File: config.mk
export PLATFORM = ihp-sg13g2
export DESIGN_NAME = awb_gain_est_flat
export DESIGN_NICKNAME = d
export VERILOG_FILES = /design/src/rtl/awb_gain_est_pkg.sv /design/src/rtl/awb_gain_est_if.sv /design/src/rtl/awb_gain_est_div.sv /design/src/rtl/awb_gain_est.sv /design/src/flat_wrapper.sv
export SDC_FILE = /design/constraint.sdc
export NUM_CORES = 1
export LEC_CHECK = 0
export BUFFER_PORTS_ARGS = -buffer_cell sg13g2_buf_2
export CAP_MARGIN = 20
export CELL_PAD_IN_SITES_DETAIL_PLACEMENT = 1
export CELL_PAD_IN_SITES_GLOBAL_PLACEMENT = 1
export CORE_MARGIN = 18
export CORE_UTILIZATION = 51
export DETAILED_ROUTE_END_ITERATION = 8
export HOLD_SLACK_MARGIN = 0.12
export PLACE_DENSITY = 0.84
export SETUP_SLACK_MARGIN = 0.5
export SLEW_MARGIN = 20
export SYNTH_ARGS = -nofsm -noshare
export SYNTH_HDL_FRONTEND = slang
export SYNTH_SLANG_ARGS = --single-unit
File: constraint.sdc
create_clock -name clk -period 3.97 [get_ports clk]
set_input_delay 0.5955 -clock clk [delete_from_list [all_inputs] [get_ports clk]]
set_output_delay 0.5955 -clock clk [all_outputs]
set_load 0.05 [all_outputs]
File: src/rtl/awb_gain_est_pkg.sv
`default_nettype none
// ============================================================================
// Module  : awb_pkg (package)
// Purpose : Shared types and constants for the gray-world AWB gain estimator:
//           Bayer colour codes, unity gain and the estimator FSM state type.
// Ports   : none (package)
// Revision: 1.0 - initial release
// ============================================================================
package awb_pkg;

  typedef logic [1:0] color_t;

  localparam color_t RED   = 2'd0;
  localparam color_t GREEN = 2'd1;
  localparam color_t BLUE  = 2'd2;

  localparam logic [15:0] UNITY_GAIN = 16'h0100;

  // One divide slot per AVG_*/DIV_* state, then a single update cycle.
  typedef enum logic [2:0] {
    S_ACC   = 3'd0,
    S_AVG_R = 3'd1,
    S_AVG_G = 3'd2,
    S_AVG_B = 3'd3,
    S_DIV_R = 3'd4,
    S_DIV_B = 3'd5,
    S_UPD   = 3'd6
  } state_t;

endpackage
`default_nettype wire

File: src/rtl/awb_gain_est_if.sv
`default_nettype none
// ============================================================================
// Module  : awb_gain_est_if (interface)
// Purpose : Bayer pixel stream tapped by the AWB estimator.
// Ports   : valid_i  pixel valid
//           color_i  0=R 1=G 2=B 3=ignored
//           value_i  pixel value (PIX_W bits)
//           last_i   last pixel of frame, qualified by valid_i
//           modport master drives the stream, modport slave receives it.
// Revision: 1.0 - initial release
// ============================================================================
interface awb_gain_est_if
  import awb_pkg::*;
#(
  parameter int PIX_W = 8
);
  logic             valid_i;
  color_t           color_i;
  logic [PIX_W-1:0] value_i;
  logic             last_i;

  modport master (output valid_i, color_i, value_i, last_i);
  modport slave  (input  valid_i, color_i, value_i, last_i);
endinterface
`default_nettype wire

File: src/rtl/awb_gain_est_div.sv
`default_nettype none
// ============================================================================
// Module  : awb_div
// Purpose : W-bit unsigned restoring divider, one quotient bit per cycle.
//           start loads num/den (1 cycle), then W iterations; done pulses in
//           the cycle after the last iteration with quot valid and held
//           until the next start. den=0 yields quot = all ones.
// Ports   : clk, rst_n (sync active-low), start, num, den -> done, quot
// Revision: 1.0 - initial release
// ============================================================================
module awb_div #(
  parameter int W = 28
) (
  input  wire logic         clk,
  input  wire logic         rst_n,
  input  wire logic         start,
  input  wire logic [W-1:0] num,
  input  wire logic [W-1:0] den,
  output logic              done,
  output logic [W-1:0]      quot
);
  localparam int IT_W = $clog2(W + 1);

  logic [W-1:0]    rem;
  logic [W-1:0]    den_q;
  logic [IT_W-1:0] iter;
  logic [W:0]      rem_sh;
  logic            take;

  // quot doubles as the dividend shift register; its MSB feeds the remainder.
  always_comb begin
    rem_sh = {rem, quot[W-1]};
    take   = (rem_sh >= {1'b0, den_q});
  end

  always_ff @(posedge clk) begin
    if (!rst_n) begin
      rem   <= '0;
      den_q <= '0;
      quot  <= '0;
      iter  <= '0;
      done  <= 1'b0;
    end else begin
      done <= 1'b0;
      if (start) begin
        rem   <= '0;
        quot  <= num;
        den_q <= den;
        iter  <= IT_W'(W);
      end else if (iter != '0) begin
        rem  <= take ? W'(rem_sh - {1'b0, den_q}) : rem_sh[W-1:0];
        quot <= {quot[W-2:0], take};
        iter <= iter - IT_W'(1);
        if (iter == IT_W'(1)) done <= 1'b1;
      end
    end
  end
endmodule
`default_nettype wire

File: src/rtl/awb_gain_est.sv
`default_nettype none
// ============================================================================
// Module  : awb_gain_est
// Purpose : Gray-world AWB estimator. Accumulates per-channel sums/counts of
//           the Bayer stream, snapshots them at frame end, then computes
//           K_c = avg_G/avg_c in Q8.8 with one shared serial divider
//           (avg_R, avg_G, avg_B, q_R, q_B) and loads K_R/K_G/K_B atomically.
// Ports   : clk, rst_n (sync active-low); pix (awb_gain_est_if.slave);
//           K_R/K_G/K_B Q8.8 gains; valid_gain_o; gain_upd_o (1-cycle);
//           busy_o; overrun_o (1-cycle, frame end dropped while busy)
// Config  : AWB_GAIN_IIR_EN - IIR smoothing of the gains (shift IIR_SHIFT)
// Revision: 1.0 - initial release
// ============================================================================
module awb_gain_est
  import awb_pkg::*;
#(
  parameter int          PIX_W    = 8,
  parameter int          CNT_W    = 20,
  parameter int          SUM_W    = 28,
  parameter logic [15:0] GAIN_MAX = 16'h0FFF
`ifdef AWB_GAIN_IIR_EN
  ,
  parameter int          IIR_SHIFT = 2
`endif
) (
  input  wire logic       clk,
  input  wire logic       rst_n,
  awb_gain_est_if.slave   pix,
  output logic [15:0]     K_R,
  output logic [15:0]     K_G,
  output logic [15:0]     K_B,
  output logic            valid_gain_o,
  output logic            gain_upd_o,
  output logic            busy_o,
  output logic            overrun_o
);
  localparam int             SLOT_W    = $clog2(SUM_W + 1);
  localparam logic [SLOT_W-1:0] SLOT_LAST = SLOT_W'(SUM_W);

  logic [SUM_W-1:0] sum_acc [3], sum_nxt [3], snap_sum [3];
  logic [CNT_W-1:0] cnt_acc [3], cnt_nxt [3], snap_cnt [3];
  logic [SUM_W-1:0] avg_r, avg_g, avg_b, q_r;
  logic [SUM_W-1:0] div_num, div_den, div_quot;
  logic             div_start, div_done;
  logic             frame_end, busy;
  logic [15:0]      gain_r_new, gain_b_new;
  logic [SLOT_W-1:0] slot, slot_nxt;
  state_t           state, state_nxt;

  assign frame_end = pix.valid_i & pix.last_i;
  assign busy      = (state != S_ACC);
  assign busy_o    = busy;
  assign K_G       = UNITY_GAIN;

  function automatic logic [15:0] clamp_gain(input logic [SUM_W-1:0] q);
    if (q > SUM_W'(GAIN_MAX)) return GAIN_MAX;
    return q[15:0];
  endfunction

`ifdef AWB_GAIN_IIR_EN
  function automatic logic [15:0] iir_blend(input logic [15:0] cur,
                                            input logic [15:0] q,
                                            input logic        first);
    logic signed [16:0] diff, acc;
    if (first) return q;
    diff = $signed({1'b0, q}) - $signed({1'b0, cur});
    acc  = $signed({1'b0, cur}) + (diff >>> IIR_SHIFT);
    if (acc < 0) return '0;
    if (acc > $signed({1'b0, GAIN_MAX})) return GAIN_MAX;
    return acc[15:0];
  endfunction
`endif

  // Counts saturate at all-ones; the channel then freezes for the frame.
  always_comb begin
    for (int c = 0; c < 3; c++) begin
      sum_nxt[c] = sum_acc[c];
      cnt_nxt[c] = cnt_acc[c];
      if (pix.valid_i && pix.color_i == color_t'(c) && cnt_acc[c] != '1) begin
        sum_nxt[c] = sum_acc[c] + SUM_W'(pix.value_i);
        cnt_nxt[c] = cnt_acc[c] + CNT_W'(1);
      end
    end
  end

  // The frame-end pixel goes into the snapshot; accumulation restarts with no gap.
  always_ff @(posedge clk) begin
    if (!rst_n) begin
      for (int c = 0; c < 3; c++) begin
        sum_acc[c]  <= '0;
        cnt_acc[c]  <= '0;
        snap_sum[c] <= '0;
        snap_cnt[c] <= '0;
      end
      overrun_o <= 1'b0;
    end else begin
      overrun_o <= frame_end & busy;
      for (int c = 0; c < 3; c++) begin
        if (frame_end) begin
          sum_acc[c] <= '0;
          cnt_acc[c] <= '0;
          if (!busy) begin
            snap_sum[c] <= sum_nxt[c];
            snap_cnt[c] <= cnt_nxt[c];
          end
        end else begin
          sum_acc[c] <= sum_nxt[c];
          cnt_acc[c] <= cnt_nxt[c];
        end
      end
    end
  end

  always_ff @(posedge clk) begin
    if (!rst_n) begin
      state <= S_ACC;
      slot  <= '0;
    end else begin
      state <= state_nxt;
      slot  <= slot_nxt;
    end
  end

  // Each divide state lasts SUM_W+1 cycles: load on slot 0, iterate after.
  always_comb begin
    state_nxt = state;
    slot_nxt  = slot;
    div_start = 1'b0;
    div_num   = '0;
    div_den   = '0;
    case (state)
      S_ACC: begin
        slot_nxt = '0;
        if (frame_end) state_nxt = S_AVG_R;
      end
      S_UPD: state_nxt = S_ACC;
      default: begin
        div_start = (slot == '0);
        slot_nxt  = (slot == SLOT_LAST) ? '0 : slot + SLOT_W'(1);
        case (state)
          S_AVG_R: begin
            div_num = snap_sum[RED];
            div_den = SUM_W'(snap_cnt[RED]);
            if (slot == SLOT_LAST) state_nxt = S_AVG_G;
          end
          S_AVG_G: begin
            div_num = snap_sum[GREEN];
            div_den = SUM_W'(snap_cnt[GREEN]);
            if (slot == SLOT_LAST) state_nxt = S_AVG_B;
          end
          S_AVG_B: begin
            div_num = snap_sum[BLUE];
            div_den = SUM_W'(snap_cnt[BLUE]);
            if (slot == SLOT_LAST) state_nxt = S_DIV_R;
          end
          S_DIV_R: begin
            div_num = avg_g << 8;
            div_den = avg_r;
            if (slot == SLOT_LAST) state_nxt = S_DIV_B;
          end
          default: begin
            div_num = avg_g << 8;
            div_den = avg_b;
            if (slot == SLOT_LAST) state_nxt = S_UPD;
          end
        endcase
      end
    endcase
  end

  awb_div #(.W(SUM_W)) u_div (
    .clk   (clk),
    .rst_n (rst_n),
    .start (div_start),
    .num   (div_num),
    .den   (div_den),
    .done  (div_done),
    .quot  (div_quot)
  );

  // A divide completes in the first cycle of the following state, so the
  // result is filed by the state that is current when done pulses.
  always_ff @(posedge clk) begin
    if (!rst_n) begin
      avg_r <= '0;
      avg_g <= '0;
      avg_b <= '0;
      q_r   <= '0;
    end else if (div_done) begin
      case (state)
        S_AVG_G: avg_r <= (snap_cnt[RED]   == '0) ? '0 : div_quot;
        S_AVG_B: avg_g <= (snap_cnt[GREEN] == '0) ? '0 : div_quot;
        S_DIV_R: avg_b <= (snap_cnt[BLUE]  == '0) ? '0 : div_quot;
        S_DIV_B: q_r   <= div_quot;
        default: ;
      endcase
    end
  end

  // q_B is still sitting in the divider during UPD.
  always_comb begin
    gain_r_new = (avg_g == '0 || avg_r == '0) ? UNITY_GAIN : clamp_gain(q_r);
    gain_b_new = (avg_g == '0 || avg_b == '0) ? UNITY_GAIN : clamp_gain(div_quot);
  end

  always_ff @(posedge clk) begin
    if (!rst_n) begin
      K_R          <= UNITY_GAIN;
      K_B          <= UNITY_GAIN;
      valid_gain_o <= 1'b0;
      gain_upd_o   <= 1'b0;
    end else begin
      gain_upd_o <= 1'b0;
      if (state == S_UPD) begin
`ifdef AWB_GAIN_IIR_EN
        K_R <= iir_blend(K_R, gain_r_new, ~valid_gain_o);
        K_B <= iir_blend(K_B, gain_b_new, ~valid_gain_o);
`else
        K_R <= gain_r_new;
        K_B <= gain_b_new;
`endif
        valid_gain_o <= 1'b1;
        gain_upd_o   <= 1'b1;
      end
    end
  end
endmodule
`default_nettype wire

File: src/flat_wrapper.sv
// flat-port wrapper written by rule: the top's interface ports become plain ports
module awb_gain_est_flat import awb_pkg::*;
#(
  parameter int          PIX_W    = 8,
  parameter int          CNT_W    = 20,
  parameter int          SUM_W    = 28,
  parameter logic [15:0] GAIN_MAX = 16'h0FFF

)
  (clk, rst_n, K_R, K_G, K_B, valid_gain_o, gain_upd_o, busy_o, overrun_o, pix_valid_i, pix_color_i, pix_value_i, pix_last_i);
  awb_gain_est_if #(.PIX_W(PIX_W)) pix_i ();
  input  wire logic clk;
  input  wire logic rst_n;
  output logic [15:0] K_R;
  output logic [15:0] K_G;
  output logic [15:0] K_B;
  output logic valid_gain_o;
  output logic gain_upd_o;
  output logic busy_o;
  output logic overrun_o;
  input wire logic [$bits(pix_i.valid_i)-1:0] pix_valid_i;
  input wire logic [$bits(pix_i.color_i)-1:0] pix_color_i;
  input wire logic [$bits(pix_i.value_i)-1:0] pix_value_i;
  input wire logic [$bits(pix_i.last_i)-1:0] pix_last_i;
  assign pix_i.valid_i = pix_valid_i;
  assign pix_i.color_i = pix_color_i;
  assign pix_i.value_i = pix_value_i;
  assign pix_i.last_i = pix_last_i;
  awb_gain_est #(.PIX_W(PIX_W), .CNT_W(CNT_W), .SUM_W(SUM_W), .GAIN_MAX(GAIN_MAX)) u_core (.clk(clk), .rst_n(rst_n), .pix(pix_i), .K_R(K_R), .K_G(K_G), .K_B(K_B), .valid_gain_o(valid_gain_o), .gain_upd_o(gain_upd_o), .busy_o(busy_o), .overrun_o(overrun_o));
endmodule
# After elaboration in Yosys (flattened, before gate mapping)

Memory sizes are Yosys's and may differ from the RTL's.
Index checks and enable logic that the tools add are counted.

Add/subtract/negate cells: 9
Magnitude comparators: 3
Eq/ne operators: 14
Mux-type cells: 68
Bitwise gates (word level): 22
Reduce and logical (&&, ||, !) cells: 29

Operators by type and width:

| kind                  | number |
|---|---|
| $mux 28               | 20 |
| $mux 20               | 12 |
| $pmux 28 s4           | 1 |
| $mux 16               | 6 |
| $add 28x8->28         | 3 |
| $logic_not 28->1      | 3 |
| $pmux 28 s3           | 1 |
| $add 20x1->20 const B | 3 |
| $logic_not 20->1      | 3 |
| $ne 20x20->1 const B  | 3 |
| $gt 28x12->1 const B  | 2 |
| $ge 29x28->1          | 1 |
| $sub 28x28->28        | 1 |
| $mux 3                | 6 |
| $or 1x1->1            | 18 |
| $mux 1                | 16 |
| $mux 5                | 3 |
| $pmux 3 s4            | 1 |
| $pmux 5 s2            | 1 |
| $reduce_and 2->1      | 5 |
| $eq 3x3->1 const B    | 3 |
| $eq 3x2->1 const B    | 2 |
| $logic_and 1x1->1     | 6 |
| $pmux 3 s2            | 1 |
| 19 further kinds      | 24 |

Bits in registers: 245
RAM bits: 288
Output and inout bits: 52
Logic and storage cells: 166
Memories: 4

Memory list:

| memory          | words | bits a word | read ports | clocked after memory_dff | wr ports | line               | text |
|---|---|---|---|---|---|---|---|
| u_core.snap_sum | 3     | 28          | 3          | 0                        | 3        | awb_gain_est.sv:40 | `logic [SUM_W-1:0] sum_acc [3], sum_nxt [3], snap_sum [3];` |
| u_core.sum_acc  | 3     | 28          | 3          | 0                        | 3        | awb_gain_est.sv:40 |  |
| u_core.cnt_acc  | 3     | 20          | 3          | 0                        | 3        | awb_gain_est.sv:41 | `logic [CNT_W-1:0] cnt_acc [3], cnt_nxt [3], snap_cnt [3];` |
| u_core.snap_cnt | 3     | 20          | 3          | 0                        | 3        | awb_gain_est.sv:41 |  |

# Logic depth before layout (Yosys ltp)

Gate-level depths: netlist (run 1).

Word-level depth: 6
Depth in mapped cells: 19

# Modules after synthesis

From an unflattened synthesis (run 1), not the netlist that was laid out.

Cell total of the unflattened synthesis: 3365
Area total of the unflattened synthesis: 52269.7 um2

Modules (own cells, without submodules):

| module       | times used | cells each | area an instance (um2) |
|---|---|---|---|
| awb_gain_est | 1          | 2579       | 41441.6 |
| awb_div      | 1          | 786        | 10828.0 |

# Least setup slack after synthesis (run 1)

No wires, ideal clock.

Path kind: input-to-reg
From: input port pix_value_i[1]
To: memory u_core.snap_sum[0][24]
Arrival: 2.130 ns
Required time: 3.840 ns
Path slack: 1.709 ns
Stages on the path: 14
Path buffers: 3
Cells stage by stage: buf_2 > inv_2 > o21ai_1 > a221oi_1 > o21ai_1 > buf_4 > nor4_1 > nor4_2 > o21ai_1 > buf_2 > nor4_2 > nand4_1 > xor2_1 > o21ai_1

RTL lines:

| element            | line               | text |
|---|---|---|
| start: declaration | flat_wrapper.sv:23 | `input wire logic [$bits(pix_i.value_i)-1:0] pix_value_i;` |
| end: declaration   | awb_gain_est.sv:40 |  |

# Final worst setup path (run 1)

From: register u_core.u_div.quot[27]
To: register u_core.u_div.rem[9]

Longest elaborated chain between the ends: 2
Elaborated cells between the ends (all ways): 3
Classes of those cells: 1 x add/sub; 1 x order compare; 1 x mux

Ends and longest elaborated chain:

| element                                        | line                                           | text |
|---|---|---|
| start: declaration                             | awb_gain_est_div.sv:20                         | `output logic [W-1:0] quot` |
| start signal: assignment                       | awb_gain_est_div.sv:47                         | `quot <= num;` |
| start signal: assignment                       | awb_gain_est_div.sv:52                         | `quot <= {quot[W-2:0], take};` |
| $sub 28x28->28 or $ge 29x28->1 (tied branches) | awb_gain_est_div.sv:51, awb_gain_est_div.sv:33 |  |
| $mux 28 *                                      | awb_gain_est_div.sv:51                         | `rem <= take ? W'(rem_sh - {1'b0, den_q}) : rem_sh[W-1:0];` |
| end signal: assignment                         | awb_gain_est_div.sv:51                         |  |
| end: declaration                               | awb_gain_est_div.sv:24                         | `logic [W-1:0] rem;` |

Mark *: on every way between the ends. The rest lies on a longest branch, timed or not.
A chain may end at the register's enable or synchronous reset.

==> results of run 1 <==
==> layout make-up <==
type                       instances  area [um2]
fill                            6268       39400
tie                              549        3980
sequential                       525       25700
inverter                          57         312
multi-input combinational       2077       20900
timing repair buffer             306        2300
clock buffer                      98        4420
==> layer usage <==
| metal | part of all wire [%] | vias to the layer above | routed length, um |
|---|---|---|---|
| Metal1 | - | 11519 | - |
| Metal2 | 54 | 10984 | 61900 |
| Metal3 | 41 | 711 | 46800 |
| Metal5 | 0.097 | - | 111 |
| Metal4 | 4.7 | 16 | 5410 |
==> cells by family (layout without fill, tap and decap cells) <==
kind of cell	count (synthesis)	count (layout)	synth area share (%)
AOI/OAI and AO/OA	630	630	12.6
xor gates and xnor gates	188	188	5.45
buffers and inverters	450	461	6.98
DFF	525	525	51.4
muxes	74	74	2.68
other	2	549	0.0290
and+or+nand+nor	1185	1185	20.9
==> where the power goes <==
group	internal [uW]	total, uW	switching, uW
logic	1020	2810	1790
clock network	3560	5270	1700
registers	7540	7880	334
==> metrics by stage <==
step	utilization [%]	instances	power, uW
final	59.4	3612	16000
after global routing	59.4	3612	16500
after CTS	59.4	3612	15900
after detailed placement	54.8	3514	10700
after global placement	54.8	3514	10500
after floorplan	-	3601	10100
==> registers in the layout, summed over array words and instances (netlist names), 3 cells and up <==
register and flops:
u_core.K_B 12, u_core.K_R 12, u_core.avg_b 28, u_core.avg_g 28
u_core.avg_r 28, u_core.cnt_acc 60, u_core.q_r 28, u_core.slot 5
u_core.snap_cnt 60, u_core.snap_sum 84, u_core.state 3, u_core.sum_acc 84
u_core.u_div.den_q 28, u_core.u_div.iter 5, u_core.u_div.quot 28, u_core.u_div.rem 28
==> worst reg2reg max path, stage by stage (launching register included) <==
cell and delay [ns]:
sg13g2_dfrbpq_1 0.21, sg13g2_nand2b_2 0.15, sg13g2_a221oi_1 0.30, sg13g2_a22oi_1 0.23
sg13g2_a21o_1 0.16, sg13g2_a221oi_1 0.20, sg13g2_a21o_2 0.16, sg13g2_nand3_1 0.19
sg13g2_a221oi_1 0.38, sg13g2_o21ai_1 0.23, sg13g2_buf_1 0.22, sg13g2_buf_1 0.19
sg13g2_or2_1 0.14, sg13g2_and4_1 0.08
==> synthesized netlist by cell type (3+ instances only) <==
master,count,area (um2)
sg13g2_a21o_1,20,254
sg13g2_a21oi_1,126,1140
sg13g2_a221oi_1,45,653
sg13g2_a22oi_1,154,1670
sg13g2_and2_1,72,653
sg13g2_and3_1,27,343
sg13g2_and4_1,20,290
sg13g2_buf_1,332,2410
sg13g2_buf_2,38,345
sg13g2_buf_4,15,218
sg13g2_buf_8,7,165
sg13g2_dfrbpq_1,525,25700
sg13g2_inv_1,56,305
sg13g2_mux2_1,74,1340
sg13g2_nand2_1,146,1060
sg13g2_nand2b_1,29,263
sg13g2_nand2b_2,3,43.5
sg13g2_nand3_1,264,2400
sg13g2_nand3b_1,4,50.8
sg13g2_nand4_1,47,512
sg13g2_nor2_1,375,2720
sg13g2_nor2b_1,40,363
sg13g2_nor3_1,56,508
sg13g2_nor3_2,4,65.3
sg13g2_nor4_1,60,653
sg13g2_nor4_2,13,283
sg13g2_o21ai_1,283,2570
sg13g2_or2_1,18,163
sg13g2_or3_1,5,63.5
sg13g2_xnor2_1,88,1280
sg13g2_xor2_1,100,1450
==> layout by cell type, fill, tap and decap left out, types with 3 or more instances in the layout <==
| cell type | netlist | layout |
|---|---|---|
| sg13g2_tielo | 1 | 23 |
| sg13g2_xor2_1 | 100 | 100 |
| sg13g2_nor2b_1 | 40 | 40 |
| sg13g2_nand2_1 | 146 | 146 |
| sg13g2_and3_1 | 27 | 27 |
| sg13g2_nand3b_1 | 4 | 4 |
| sg13g2_or2_1 | 18 | 18 |
| sg13g2_nand2b_1 | 29 | 29 |
| sg13g2_nor2_1 | 375 | 375 |
| sg13g2_tiehi | 1 | 526 |
| sg13g2_a21oi_1 | 126 | 126 |
| sg13g2_nor3_2 | 4 | 4 |
| sg13g2_a22oi_1 | 154 | 154 |
| sg13g2_nor4_2 | 13 | 13 |
| sg13g2_and4_1 | 20 | 20 |
| sg13g2_and2_1 | 72 | 72 |
| sg13g2_xnor2_1 | 88 | 88 |
| sg13g2_nor4_1 | 60 | 60 |
| sg13g2_nand3_1 | 264 | 264 |
| sg13g2_nor3_1 | 56 | 56 |
| sg13g2_buf_16 | 1 | 97 |
| sg13g2_buf_2 | 38 | 43 |
| sg13g2_or3_1 | 5 | 5 |
| sg13g2_a21o_1 | 20 | 20 |
| sg13g2_buf_1 | 332 | 263 |
| sg13g2_nand2b_2 | 3 | 3 |
| sg13g2_nand4_1 | 47 | 47 |
| sg13g2_inv_1 | 56 | 56 |
| sg13g2_o21ai_1 | 283 | 283 |
| sg13g2_mux2_1 | 74 | 74 |
| sg13g2_dfrbpq_1 | 525 | 525 |
| sg13g2_a221oi_1 | 45 | 45 |
==> path summary, 6_finish.rpt <==
path / startpoint / to / slack [ns] / cells after the start
worst min register to register: u_core.snap_sum[0][0] / u_core.snap_sum[0][0] / 0.29 / 2
worst max register to register: u_core.u_div.quot[27] / u_core.u_div.rem[9] / 1.01 / 13
worst min-delay path: u_core.snap_sum[0][0] / u_core.snap_sum[0][0] / 0.29 / 2
worst max-delay path: u_core.u_div.quot[27] / u_core.u_div.rem[9] / 1.01 / 13
==> impl_table.tex, run 1 <==
\begin{tabular}{lr}
\hline
Metric & Value \\
\hline
\multicolumn{2}{l}{\textbf{Timing}} \\
\quad Number of max-fanout violations in the final report & 1 \\
\quad Final Hold Fails & 0 \\
\quad Least setup slack across all paths after layout & 1.01 ns \\
\quad Worst hold margin & 0.287 ns \\
\quad Post-layout min period & 2.96 ns \\
\quad Max-Slew Margin vs Limit & 70.8\% \\
\quad Max Transition Viols Final & 0 \\
\quad Unrepaired setup endpoints after global routing & no \\
\quad Period Utilization, post-route & 74.5\% \\
\quad Highest clock rate & 338 MHz \\
\quad Transition time at the pin with the least slew margin & 0.731 ns \\
\quad Worst Skew & 0.0241 ns \\
\quad Post-route setup TNS & 0 ns \\
\quad Final setup violating endpoints & 0 \\
\multicolumn{2}{l}{\textbf{Final layout}} \\
\quad Diodes inserted & 0 \\
\quad Fraction of layout cells with a size suffix above 1 & 4.57\% \\
\quad Net count, final & 3613 \\
\quad Area growth from synthesis to layout & 15.0\% \\
\quad Summed area of non-filler cells in the final layout & 57600 um2 \\
\multicolumn{2}{l}{\textbf{Clock network}} \\
\quad TritonCTS Buffers & 83 \\
\quad Clk pin slew, worst setup/hold paths & 0.03 ns \\
\quad Clk root buf & sg13g2\_buf\_16 \\
\quad Number of H-tree levels & 4 \\
\quad Resize count post-CTS & 0 \\
\quad Cts hold-fix bufs & 0 \\
\quad Worst-skew pair later-pin latency & 0.35 ns \\
\quad TritonCTS clock tree & built \\
\quad Bufs on Longest Clock Path & 3 \\
\quad Clock sink count & 525 \\
\quad Setup bufs post-CTS & 0 \\
\multicolumn{2}{l}{\textbf{Drt}} \\
\quad Via density per instance & 6.43 \\
\quad Initial detailed-routing violation count & 1598 \\
\quad Number of detailed-route iterations in the first pass & 5 \\
\quad Final routed DRC violation total & 0 \\
\quad Routed length per placed instance & 31.6 um \\
\quad Antenna viol nets, final & 0 \\
\quad Total via count after detailed routing & 23230 \\
\quad Wirelength, routed & 114 mm \\
\multicolumn{2}{l}{\textbf{Place}} \\
\quad Post-Place Cell Area & 53200 um2 \\
\quad Setup slack at placement & 0.987 ns \\
\quad Number of I/O port buffers & 41 \\
\quad Detailed Place HPWL & 85.7 mm \\
\quad Final weighted congestion in routability-driven placement & 0.468 \\
\multicolumn{2}{l}{\textbf{Floorplanning}} \\
\quad Die boundary width & 349 um \\
\quad FP Rows & 82 \\
\quad Placeable core area & 97000 um2 \\
\quad Initial Util & 51.6\% \\
\quad Number of top-level pins & 66 \\
\quad Num tapcells & 0 \\
\quad Overall die area & 122000 um2 \\
\quad Die H & 349 um \\
\multicolumn{2}{l}{\textbf{Worst setup path}} \\
\quad Cell mode on critical path & sg13g2\_a221oi\_1 \\
\quad Startpoint type of the worst setup path & register \\
\quad Data arrival, critical path & 3.17 ns \\
\quad Sequence of cells on the critical path & nand2b\_2, a221oi\_1, a22oi\_1, a21o\_1, a221oi\_1, a21o\_2, nand3\_1, a221oi\_1, o21ai\_1, buf\_1, buf\_1, or2\_1, and4\_1 \\
\quad Top Family by Delay on Critical Path & compound AO/OA/AOI/OAI gates \\
\quad Max FO, Critical Path & 7 \\
\quad Largest incremental delay on the critical path & 0.38 ns \\
\quad Cell with the largest stage delay on the worst path & sg13g2\_a221oi\_1 \\
\quad Number of buffers and inverters on the critical path & 2 \\
\quad Critical path type & reg -> reg \\
\quad Critical path capture point type & register \\
\quad Data required time of the critical path & 4.19 ns \\
\multicolumn{2}{l}{\textbf{Flow run}} \\
\quad Reported max-cap violation count & 0 \\
\multicolumn{2}{l}{\textbf{GRT}} \\
\quad Peak-usage layer in the global routing report & Metal2 \\
\quad Maximum number of pins on one net before global-route repair & 17 \\
\quad Metal2 usage in global routing & 31.3\% \\
\quad Number of global-route vias before repair & 23813 \\
\quad Metal4 routing resource usage after global routing & 0.628\% \\
\quad Global-route congestion overflow total & 0 \\
\quad Total global-route track usage & 12.1\% \\
\quad Initial antenna violation count & 0 \\
\quad Metal3 usage in global routing & 17.8\% \\
\quad First-pass GRT wire length & 175 mm \\
\multicolumn{2}{l}{\textbf{Run status}} \\
\quad Run status & finished with violations \\
\quad Violations in the final reports & fanout limit \\
\multicolumn{2}{l}{\textbf{Yosys}} \\
\quad Cell variety after synth & 39 \\
\quad Total of warnings raised by yosys & 1 \\
\quad Register bit count reported by yosys & 525 \\
\quad Average size of a mapped cell & 16.4 um2 \\
\quad Area of the mapped netlist & 50100 um2 \\
\quad Mapped Cells & 3054 \\
\quad Proportion of synthesized chip area in sequential cells & 51.4\% \\
\quad Most instantiated flip-flop cell in the synthesis netlist & sg13g2\_dfrbpq\_1 \\
\multicolumn{2}{l}{\textbf{Worst hold path}} \\
\quad Worst min path class & reg -> reg \\
\multicolumn{2}{l}{\textbf{Power}} \\
\quad Leakage power total & 2.40 uW \\
\quad Power per unit of standard cell area & 277 nW/um2 \\
\quad Highest ir drop seen on vdd & 0.00835 V \\
\hline
\end{tabular}
Note: power is estimated with default switching activity, not from simulation.
==> run 2: changes to the inputs <==
Settings changed: CORE_UTILIZATION 51 to 46, PLACE_DENSITY 0.84 to 0.8.
Clock period 3.97 ns to 2.5 ns, I/O delays scaled along.
==> run 2 against run 1 <==
Compared with the run above:
- the flow still finishes with violations (fanout limit)
- clock skew is 0.014 ns higher
- worst setup slack worse by 0.71 ns
- wire length is 0.77% higher
- maximum frequency is 35% higher
- die area is 9.7% higher
- register-to-register slack worse by 0.71 ns
- non-clock buffer count is 130 higher
- largest cell class unchanged
==> impl_table.tex, run 2 (same netlist as run 1, synthesis figures left out) <==
\begin{tabular}{lr}
\hline
Metric & Value \\
\hline
\multicolumn{2}{l}{\textbf{Run status}} \\
\quad Run status & finished with violations \\
\quad Violations in the final reports & fanout limit \\
\multicolumn{2}{l}{\textbf{Final layout}} \\
\quad Net count, final & 3743 (+3.6\%) \\
\quad Fraction of layout cells with a size suffix above 1 & 8.18\% (+3.6 points) \\
\quad Registers with the most flip-flops & u\_core.snap\_sum: 84 flops, u\_core.sum\_acc: 84 flops \\
\quad Area growth from synthesis to layout & 18.4\% \\
\quad Layout filler cell count & 7144 (+14\%) \\
\quad Leading cell type in the layout, fill and taps excluded & sg13g2\_tiehi \\
\quad Area of combinational cells with multiple inputs & 21200 um2 (+1.5\%) \\
\quad Sequential standard cell area & 25800 um2 (+0.16\%) \\
\quad Diodes inserted & 0 (unchanged) \\
\quad Highest-count cells in the layout ignoring fill and taps & sg13g2\_tiehi, sg13g2\_dfrbpq\_1, sg13g2\_nor2\_1, sg13g2\_buf\_1, sg13g2\_o21ai\_1 \\
\multicolumn{2}{l}{\textbf{Worst setup path}} \\
\quad Top Family by Delay on Critical Path & compound AO/OA/AOI/OAI gates \\
\quad Cell with the largest stage delay on the worst path & sg13g2\_dfrbpq\_1 \\
\quad Worst flop-to-flop path endpoint & u\_core.u\_div.rem[3] \\
\quad CP Launch Point & u\_core.u\_div.rem[14] \\
\quad Data arrival, critical path & 2.37 ns (-0.80 ns) \\
\quad Startpoint type of the worst setup path & register \\
\quad Number of buffers and inverters on the critical path & 4 (+2) \\
\quad Reg-to-Reg Start & u\_core.u\_div.rem[14] \\
\quad Sequence of cells on the critical path & buf\_1, nand2b\_1, a221oi\_1, nor2\_1, nand3\_1, a21o\_2, nand3\_1, buf\_1, a221oi\_1, buf\_2, o21ai\_1, buf\_4, o21ai\_1, a221oi\_1 \\
\quad Setup slack, reg-to-reg & 0.30 ns (-0.71 ns) \\
\quad Data required time of the critical path & 2.67 ns (-1.52 ns) \\
\quad Worst reg-to-reg path cell count & 14 (+1) \\
\quad Max FO, Critical Path & 8 (+1) \\
\quad Cell mode on critical path & sg13g2\_a221oi\_1 \\
\quad Critical path capture point type & register \\
\quad Critical path type & reg -> reg \\
\quad Largest incremental delay on the critical path & 0.22 ns (-0.16 ns) \\
\multicolumn{2}{l}{\textbf{Power}} \\
\quad Leakage power total & 3.00 uW (+25\%) \\
\quad Sw frac & 24.4\% (+0.40 points) \\
\quad Clk pwr share & 32.0\% (-1.0 points) \\
\quad Power per unit of standard cell area & 441 nW/um2 (+59\%) \\
\quad P\_int & 19800 uW (+63\%) \\
\quad Highest ir drop seen on vdd & 0.0108 V (+29\%) \\
\quad Sequential share of power & 47.8\% (-1.6 points) \\
\quad Power dissipated by switching net loads & 6380 uW (+67\%) \\
\quad Combinational fraction of design power & 20.2\% (+2.6 points) \\
\multicolumn{2}{l}{\textbf{Clock network}} \\
\quad Clk root buf & sg13g2\_buf\_16 \\
\quad Clk pin slew, worst setup/hold paths & 0.03 ns (about the same) \\
\quad TritonCTS Buffers & 83 (unchanged) \\
\quad Bufs on Longest Clock Path & 3 (unchanged) \\
\quad Worst-skew pair later-pin latency & 0.36 ns (about the same) \\
\quad Number of H-tree levels & 4 (unchanged) \\
\quad TritonCTS clock tree & built \\
\quad Clock sink count & 525 (unchanged) \\
\multicolumn{2}{l}{\textbf{Worst hold path}} \\
\quad Worst min path class & reg -> reg \\
\quad Number of cells on the worst hold path & 2 (unchanged) \\
\quad Endpoint of the worst hold path & u\_core.snap\_sum[0][26] \\
\quad Worst Hold Launch & u\_core.snap\_sum[0][26] \\
\multicolumn{2}{l}{\textbf{Floorplanning}} \\
\quad Initial Util & 46.2\% (-5.4 points) \\
\quad Die H & 366 um (+4.7\%) \\
\quad Number of top-level pins & 66 (unchanged) \\
\quad Placeable core area & 108000 um2 (+12\%) \\
\quad FP Rows & 87 (+6.1\%) \\
\quad Overall die area & 134000 um2 (+9.7\%) \\
\quad Num tapcells & 0 (unchanged) \\
\quad Die boundary width & 366 um (+4.7\%) \\
\multicolumn{2}{l}{\textbf{Timing}} \\
\quad Final Hold Fails & 0 (unchanged) \\
\quad Unrepaired setup endpoints after global routing & yes \\
\quad Worst Skew & 0.0381 ns (+0.0140 ns) \\
\quad Number of max-fanout violations in the final report & 1 (unchanged) \\
\quad Max Transition Viols Final & 0 (unchanged) \\
\quad Highest clock rate & 455 MHz (+35\%) \\
\quad Post-layout min period & 2.20 ns (-0.760 ns) \\
\quad Worst hold margin & 0.288 ns (+0.00104 ns) \\
\quad Transition time at the pin with the least slew margin & 0.573 ns (-0.158 ns) \\
\quad Max-Slew Margin vs Limit & 77.1\% (+6.3 points) \\
\quad Period Utilization, post-route & 87.9\% (+13 points) \\
\quad Final setup violating endpoints & 0 (unchanged) \\
\quad Post-route setup TNS & 0 ns (unchanged) \\
\multicolumn{2}{l}{\textbf{Drt}} \\
\quad Final routed DRC violation total & 0 (unchanged) \\
\quad Initial detailed-routing violation count & 1357 (-15\%) \\
\quad Number of detailed-route iterations in the first pass & 5 (unchanged) \\
\quad Antenna viol nets, final & 0 (unchanged) \\
\quad Routed length per placed instance & 30.8 um (-2.7\%) \\
\quad Total via count after detailed routing & 23496 (+1.1\%) \\
\quad Via density per instance & 6.28 (-2.4\%) \\
\quad Wirelength, routed & 115 mm (+0.77\%) \\
\multicolumn{2}{l}{\textbf{Place}} \\
\quad Number of I/O port buffers & 41 (unchanged) \\
\quad Final weighted congestion in routability-driven placement & 0.457 (-2.3\%) \\
\quad Detailed Place HPWL & 86.9 mm (+1.4\%) \\
\multicolumn{2}{l}{\textbf{GRT}} \\
\quad Number of global-route vias before repair & 23920 (+0.45\%) \\
\quad Total global-route track usage & 11.0\% (-1.1 points) \\
\quad Global-route congestion overflow total & 0 (unchanged) \\
\quad First-pass GRT wire length & 174 mm (-0.75\%) \\
\quad Initial antenna violation count & 0 (unchanged) \\
\quad Maximum number of pins on one net before global-route repair & 17 (unchanged) \\
\multicolumn{2}{l}{\textbf{Flow run}} \\
\quad Reported max-cap violation count & 0 (unchanged) \\
\hline
\end{tabular}
run 2: changes by cell type in the layout (fill, tap and decap cells not counted), moves of 8 or more:
cell,change
sg13g2_buf_8,+17
sg13g2_nor4_2,+9
sg13g2_nor4_1,-9
sg13g2_nor3_1,-11
sg13g2_dfrbpq_1,-23
sg13g2_dfrbpq_2,+23
sg13g2_nor3_2,+11
sg13g2_a21oi_1,-8
sg13g2_buf_1,+68
sg13g2_buf_2,+39
sg13g2_a21oi_2,+8
run 2: final cells by class:
class,count,area share (%)
flip-flops and latches,525,43.5
multi-input cells,2077,35.7
clock buffers,98,7.46
tie cells,549,6.72
repair buffers,436,6.13
inverters,57,0.529
run 2: timing repair:
item / 4_1_cts / 5_1_grt
pin swaps: 48 / 66
hold buffers: 0 / 0
setup endpoints to repair: 137 / 144
gates resized for setup: 59 / 58
setup buffers: 52 / 39
run 2: power groups by stage:
stage          logic [uW]  registers, uW  clock network [uW]
2_1_floorplan        3940          12100                   0
3_3_place_gp         4260          12500                   0
3_5_place_dp         4470          12600                   0
4_1_cts              4840          12500                8420
5_1_grt              5760          12600                8730
6_report             5290          12500                8370
run 2: worst min-delay path, cell delays in order, from the launching register on:
cell and delay (ns):
sg13g2_dfrbpq_1 0.17, sg13g2_nand3_1 0.04, sg13g2_o21ai_1 0.04
run 2: metrics by stage:
| stage | util, % | worst slack (ns) | instance area (um2) | std cells | power, uW |
|---|---|---|---|---|---|
| floorplan | - | 0.451 | 54100 | 3601 | 16100 |
| global placement | 49.5 | -0.00354 | 53600 | 3553 | 16800 |
| detailed placement | 49.5 | -0.0629 | 53600 | 3553 | 17000 |
| CTS | 54.2 | 0.428 | 58700 | 3703 | 25800 |
| global route | 54.7 | 0.103 | 59300 | 3742 | 27100 |
| finish | 54.7 | 0.303 | 59300 | 3742 | 26200 |
run 2: worst max-delay path by stage:
stage / to / slack [ns] / cells past startpoint
3_3_place_gp: u_core.snap_sum[0][27] / -0.004 / 14
2_1_floorplan: u_core.u_div.rem[13] / 0.45 / 19
5_1_grt: u_core.u_div.rem[9] / 0.10 / 14
4_1_cts: u_core.u_div.rem[9] / 0.43 / 13
3_5_place_dp: u_core.snap_sum[0][27] / -0.06 / 14
6_report: u_core.u_div.rem[3] / 0.30 / 14
run 2: layer usage:
metal	global-route usage (%)	wire length, um
Metal3	16.5	47800
Metal5	0	0
Metal2	28.0	62500
Metal4	0.460	4770
==> run 3: changes to the inputs <==
==> constraint.sdc (replaced) <==
create_clock -name clk -period 2.5 [get_ports clk]
set_input_delay 0.125 -clock clk [delete_from_list [all_inputs] [get_ports clk]]
set_output_delay 0.125 -clock clk [all_outputs]
set_load 0.05 [all_outputs]
==> run 3 against run 2 <==
Compared with the run above:
- the flow still finishes with violations (fanout limit)
- die area unchanged
- non-clock buffer count increased by 31
- via count grew 0.56%
- largest cell class unchanged
- clock power is essentially flat
==> impl_table.tex, run 3 (same netlist as run 1, synthesis figures left out) <==
\begin{tabular}{lr}
\hline
Metric & Value \\
\hline
\multicolumn{2}{l}{\textbf{Drt}} \\
\quad Total via count after detailed routing & 23628 (+0.56\%) \\
\quad Initial detailed-routing violation count & 1480 (+9.1\%) \\
\quad Final routed DRC violation total & 0 (unchanged) \\
\quad Antenna viol nets, final & 0 (unchanged) \\
\quad Wirelength, routed & 116 mm (+1.2\%) \\
\quad Routed length per placed instance & 30.9 um (+0.33\%) \\
\quad Via density per instance & 6.26 (-0.26\%) \\
\quad Number of detailed-route iterations in the first pass & 5 (unchanged) \\
\multicolumn{2}{l}{\textbf{Clock network}} \\
\quad Clk root buf & sg13g2\_buf\_16 \\
\quad Clk pin slew, worst setup/hold paths & 0.02 ns (about the same) \\
\quad TritonCTS clock tree & built \\
\quad Worst-skew pair later-pin latency & 0.34 ns (-0.02 ns) \\
\quad Number of H-tree levels & 4 (unchanged) \\
\quad Clock sink count & 525 (unchanged) \\
\quad Bufs on Longest Clock Path & 3 (unchanged) \\
\quad TritonCTS Buffers & 83 (unchanged) \\
\multicolumn{2}{l}{\textbf{GRT}} \\
\quad Number of global-route vias before repair & 24007 (+0.36\%) \\
\quad First-pass GRT wire length & 174 mm (-0.20\%) \\
\quad Initial antenna violation count & 0 (unchanged) \\
\quad Maximum number of pins on one net before global-route repair & 17 (unchanged) \\
\quad Global-route congestion overflow total & 0 (unchanged) \\
\quad Total global-route track usage & 10.9\% (-0.042 points) \\
\multicolumn{2}{l}{\textbf{Timing}} \\
\quad Highest clock rate & 444 MHz (-2.5\%) \\
\quad Post-layout min period & 2.25 ns (+0.0569 ns) \\
\quad Worst Skew & 0.0122 ns (-0.0260 ns) \\
\quad Least setup slack across all paths after layout & 0.246 ns (-0.0569 ns) \\
\quad Max Transition Viols Final & 0 (unchanged) \\
\quad Worst hold margin & 0.210 ns (-0.0783 ns) \\
\quad Number of max-fanout violations in the final report & 1 (unchanged) \\
\quad Final Hold Fails & 0 (unchanged) \\
\quad Transition time at the pin with the least slew margin & 0.603 ns (+0.0296 ns) \\
\quad Max-Slew Margin vs Limit & 76.0\% (-1.2 points) \\
\quad Final setup violating endpoints & 0 (unchanged) \\
\quad Period Utilization, post-route & 90.2\% (+2.3 points) \\
\quad Unrepaired setup endpoints after global routing & yes \\
\multicolumn{2}{l}{\textbf{Floorplanning}} \\
\quad Placeable core area & 108000 um2 (unchanged) \\
\quad FP Rows & 87 (unchanged) \\
\quad Initial Util & 46.2\% (unchanged) \\
\quad Die H & 366 um (unchanged) \\
\quad Die boundary width & 366 um (unchanged) \\
\quad Num tapcells & 0 (unchanged) \\
\quad Number of top-level pins & 66 (unchanged) \\
\quad Overall die area & 134000 um2 (unchanged) \\
\multicolumn{2}{l}{\textbf{Flow run}} \\
\quad Reported max-cap violation count & 0 (unchanged) \\
\multicolumn{2}{l}{\textbf{Worst setup path}} \\
\quad Startpoint type of the worst setup path & register \\
\quad Data required time of the critical path & 2.69 ns (+0.02 ns) \\
\quad Data arrival, critical path & 2.44 ns (+0.07 ns) \\
\quad Max FO, Critical Path & 5 (-3) \\
\quad Critical path type & reg -> reg \\
\quad Reg-to-Reg Start & u\_core.sum\_acc[1][0] \\
\quad Critical path capture point type & register \\
\quad Worst flop-to-flop path endpoint & u\_core.snap\_sum[0][54] \\
\quad Setup slack, reg-to-reg & 0.25 ns (-0.06 ns) \\
\quad Worst reg-to-reg path cell count & 14 (unchanged) \\
\multicolumn{2}{l}{\textbf{Final layout}} \\
\quad Diodes inserted & 0 (unchanged) \\
\quad Net count, final & 3774 (+0.83\%) \\
\quad Highest-count cells in the layout ignoring fill and taps & sg13g2\_tiehi, sg13g2\_dfrbpq\_1, sg13g2\_buf\_1, sg13g2\_nor2\_1, sg13g2\_o21ai\_1 \\
\quad Area growth from synthesis to layout & 19.4\% \\
\quad Registers with the most flip-flops & u\_core.snap\_sum: 84 flops, u\_core.sum\_acc: 84 flops \\
\quad Leading cell type in the layout, fill and taps excluded & sg13g2\_tiehi \\
\quad Fraction of layout cells with a size suffix above 1 & 8.53\% (+0.36 points) \\
\multicolumn{2}{l}{\textbf{Run status}} \\
\quad Run status & finished with violations \\
\quad Violations in the final reports & fanout limit \\
\multicolumn{2}{l}{\textbf{Place}} \\
\quad Detailed Place HPWL & 86.2 mm (-0.83\%) \\
\quad Number of I/O port buffers & 41 (unchanged) \\
\quad Setup slack at placement & -0.0159 ns (+0.0469 ns) \\
\quad Final weighted congestion in routability-driven placement & 0.470 (+2.7\%) \\
\multicolumn{2}{l}{\textbf{Worst hold path}} \\
\quad Number of cells on the worst hold path & 5 (+3) \\
\quad Worst Hold Launch & pix\_value\_i[3] \\
\quad Endpoint of the worst hold path & u\_core.sum\_acc[1][3] \\
\quad Worst min path class & in -> reg \\
\multicolumn{2}{l}{\textbf{Power}} \\
\quad Leakage power total & 2.98 uW (-0.67\%) \\
\quad Highest ir drop seen on vdd & 0.0166 V (+54\%) \\
\quad Power per unit of standard cell area & 436 nW/um2 (-1.2\%) \\
\hline
\end{tabular}
[run 3: cell count changes in the layout (fill, tap and decap cells not counted), sizes merged]
cell / delta
dlygate4sd3: +4
buf: +27
[run 3: stage by stage]
step	total power, uW	cell area [um2]	utilization, %	TNS, ns	instances
floorplan	16100	54100	-	0	3601
global placement	16900	53500	49.4	0	3544
detailed placement	17100	53500	49.4	-0.0339	3545
CTS	25700	58500	54.0	0	3687
global route	26900	59800	55.2	0	3773
finish	26100	59800	55.2	0	3773
[run 3: report_power, final]
part / total, uW / switching (uW) / internal [uW]
Combinational: 5220 / 3130 / 2090
Sequential: 12500 / 513 / 12000
Clock: 8360 / 2700 / 5660
Total: 26100 / 6340 / 19700
[run 3: worst max path at each step]
stage | startpoint | endpoint | slack [ns]
2_1_floorplan | u_core.u_div.rem[0] | u_core.u_div.rem[13] | 0.45
3_3_place_gp | pix_value_i[0] | u_core.snap_sum[0][79] | 0.08
3_5_place_dp | u_core.u_div.rem[5] | u_core.u_div.rem[25] | -0.02
4_1_cts | u_core.sum_acc[1][0] | u_core.snap_sum[0][54] | 0.33
5_1_grt | u_core.u_div.quot[27] | u_core.u_div.rem[13] | 0.12
6_report | u_core.sum_acc[1][0] | u_core.snap_sum[0][54] | 0.25
[run 3: critical path: stages (launching register included)]
cell and delay, ns:
sg13g2_dfrbpq_2 0.20, sg13g2_a21oi_2 0.06, sg13g2_o21ai_1 0.16, sg13g2_a221oi_1 0.13, sg13g2_o21ai_1 0.21, sg13g2_buf_8 0.14, sg13g2_nor4_2 0.04, sg13g2_nor4_2 0.17
sg13g2_o21ai_1 0.12, sg13g2_buf_8 0.11, sg13g2_nor3_2 0.13, sg13g2_buf_8 0.13, sg13g2_nand4_1 0.19, sg13g2_xor2_1 0.17, sg13g2_o21ai_1 0.15
[run 3: repair_timing]
item	CTS	global route
pin swaps	62	127
hold buffers	4	0
endpoints found under the setup margin	176	156
gates resized for setup	47	113
setup buffers	40	86
endpoints found under the hold margin	3	0
[run 3: metal layers]
metal | part of all wire [%] | vias to the layer above | global-route usage (%) | routed length (um)
Metal5 | 0.025 | - | 0 | 29
Metal4 | 3.2 | 6 | 0.249 | 3750
Metal3 | 41 | 573 | 16.5 | 48000
Metal2 | 56 | 11199 | 28.0 | 64700
Metal1 | - | 11850 | - | -
[run 3: cell type report]
type | instances | area, um2
fillers | 7079 | 48500
flip-flops and latches | 525 | 25800
multi-input cells | 2077 | 21200
clock buffers | 98 | 4420
repair buffers | 467 | 4060
tie cells | 549 | 3980
inverters | 57 | 312
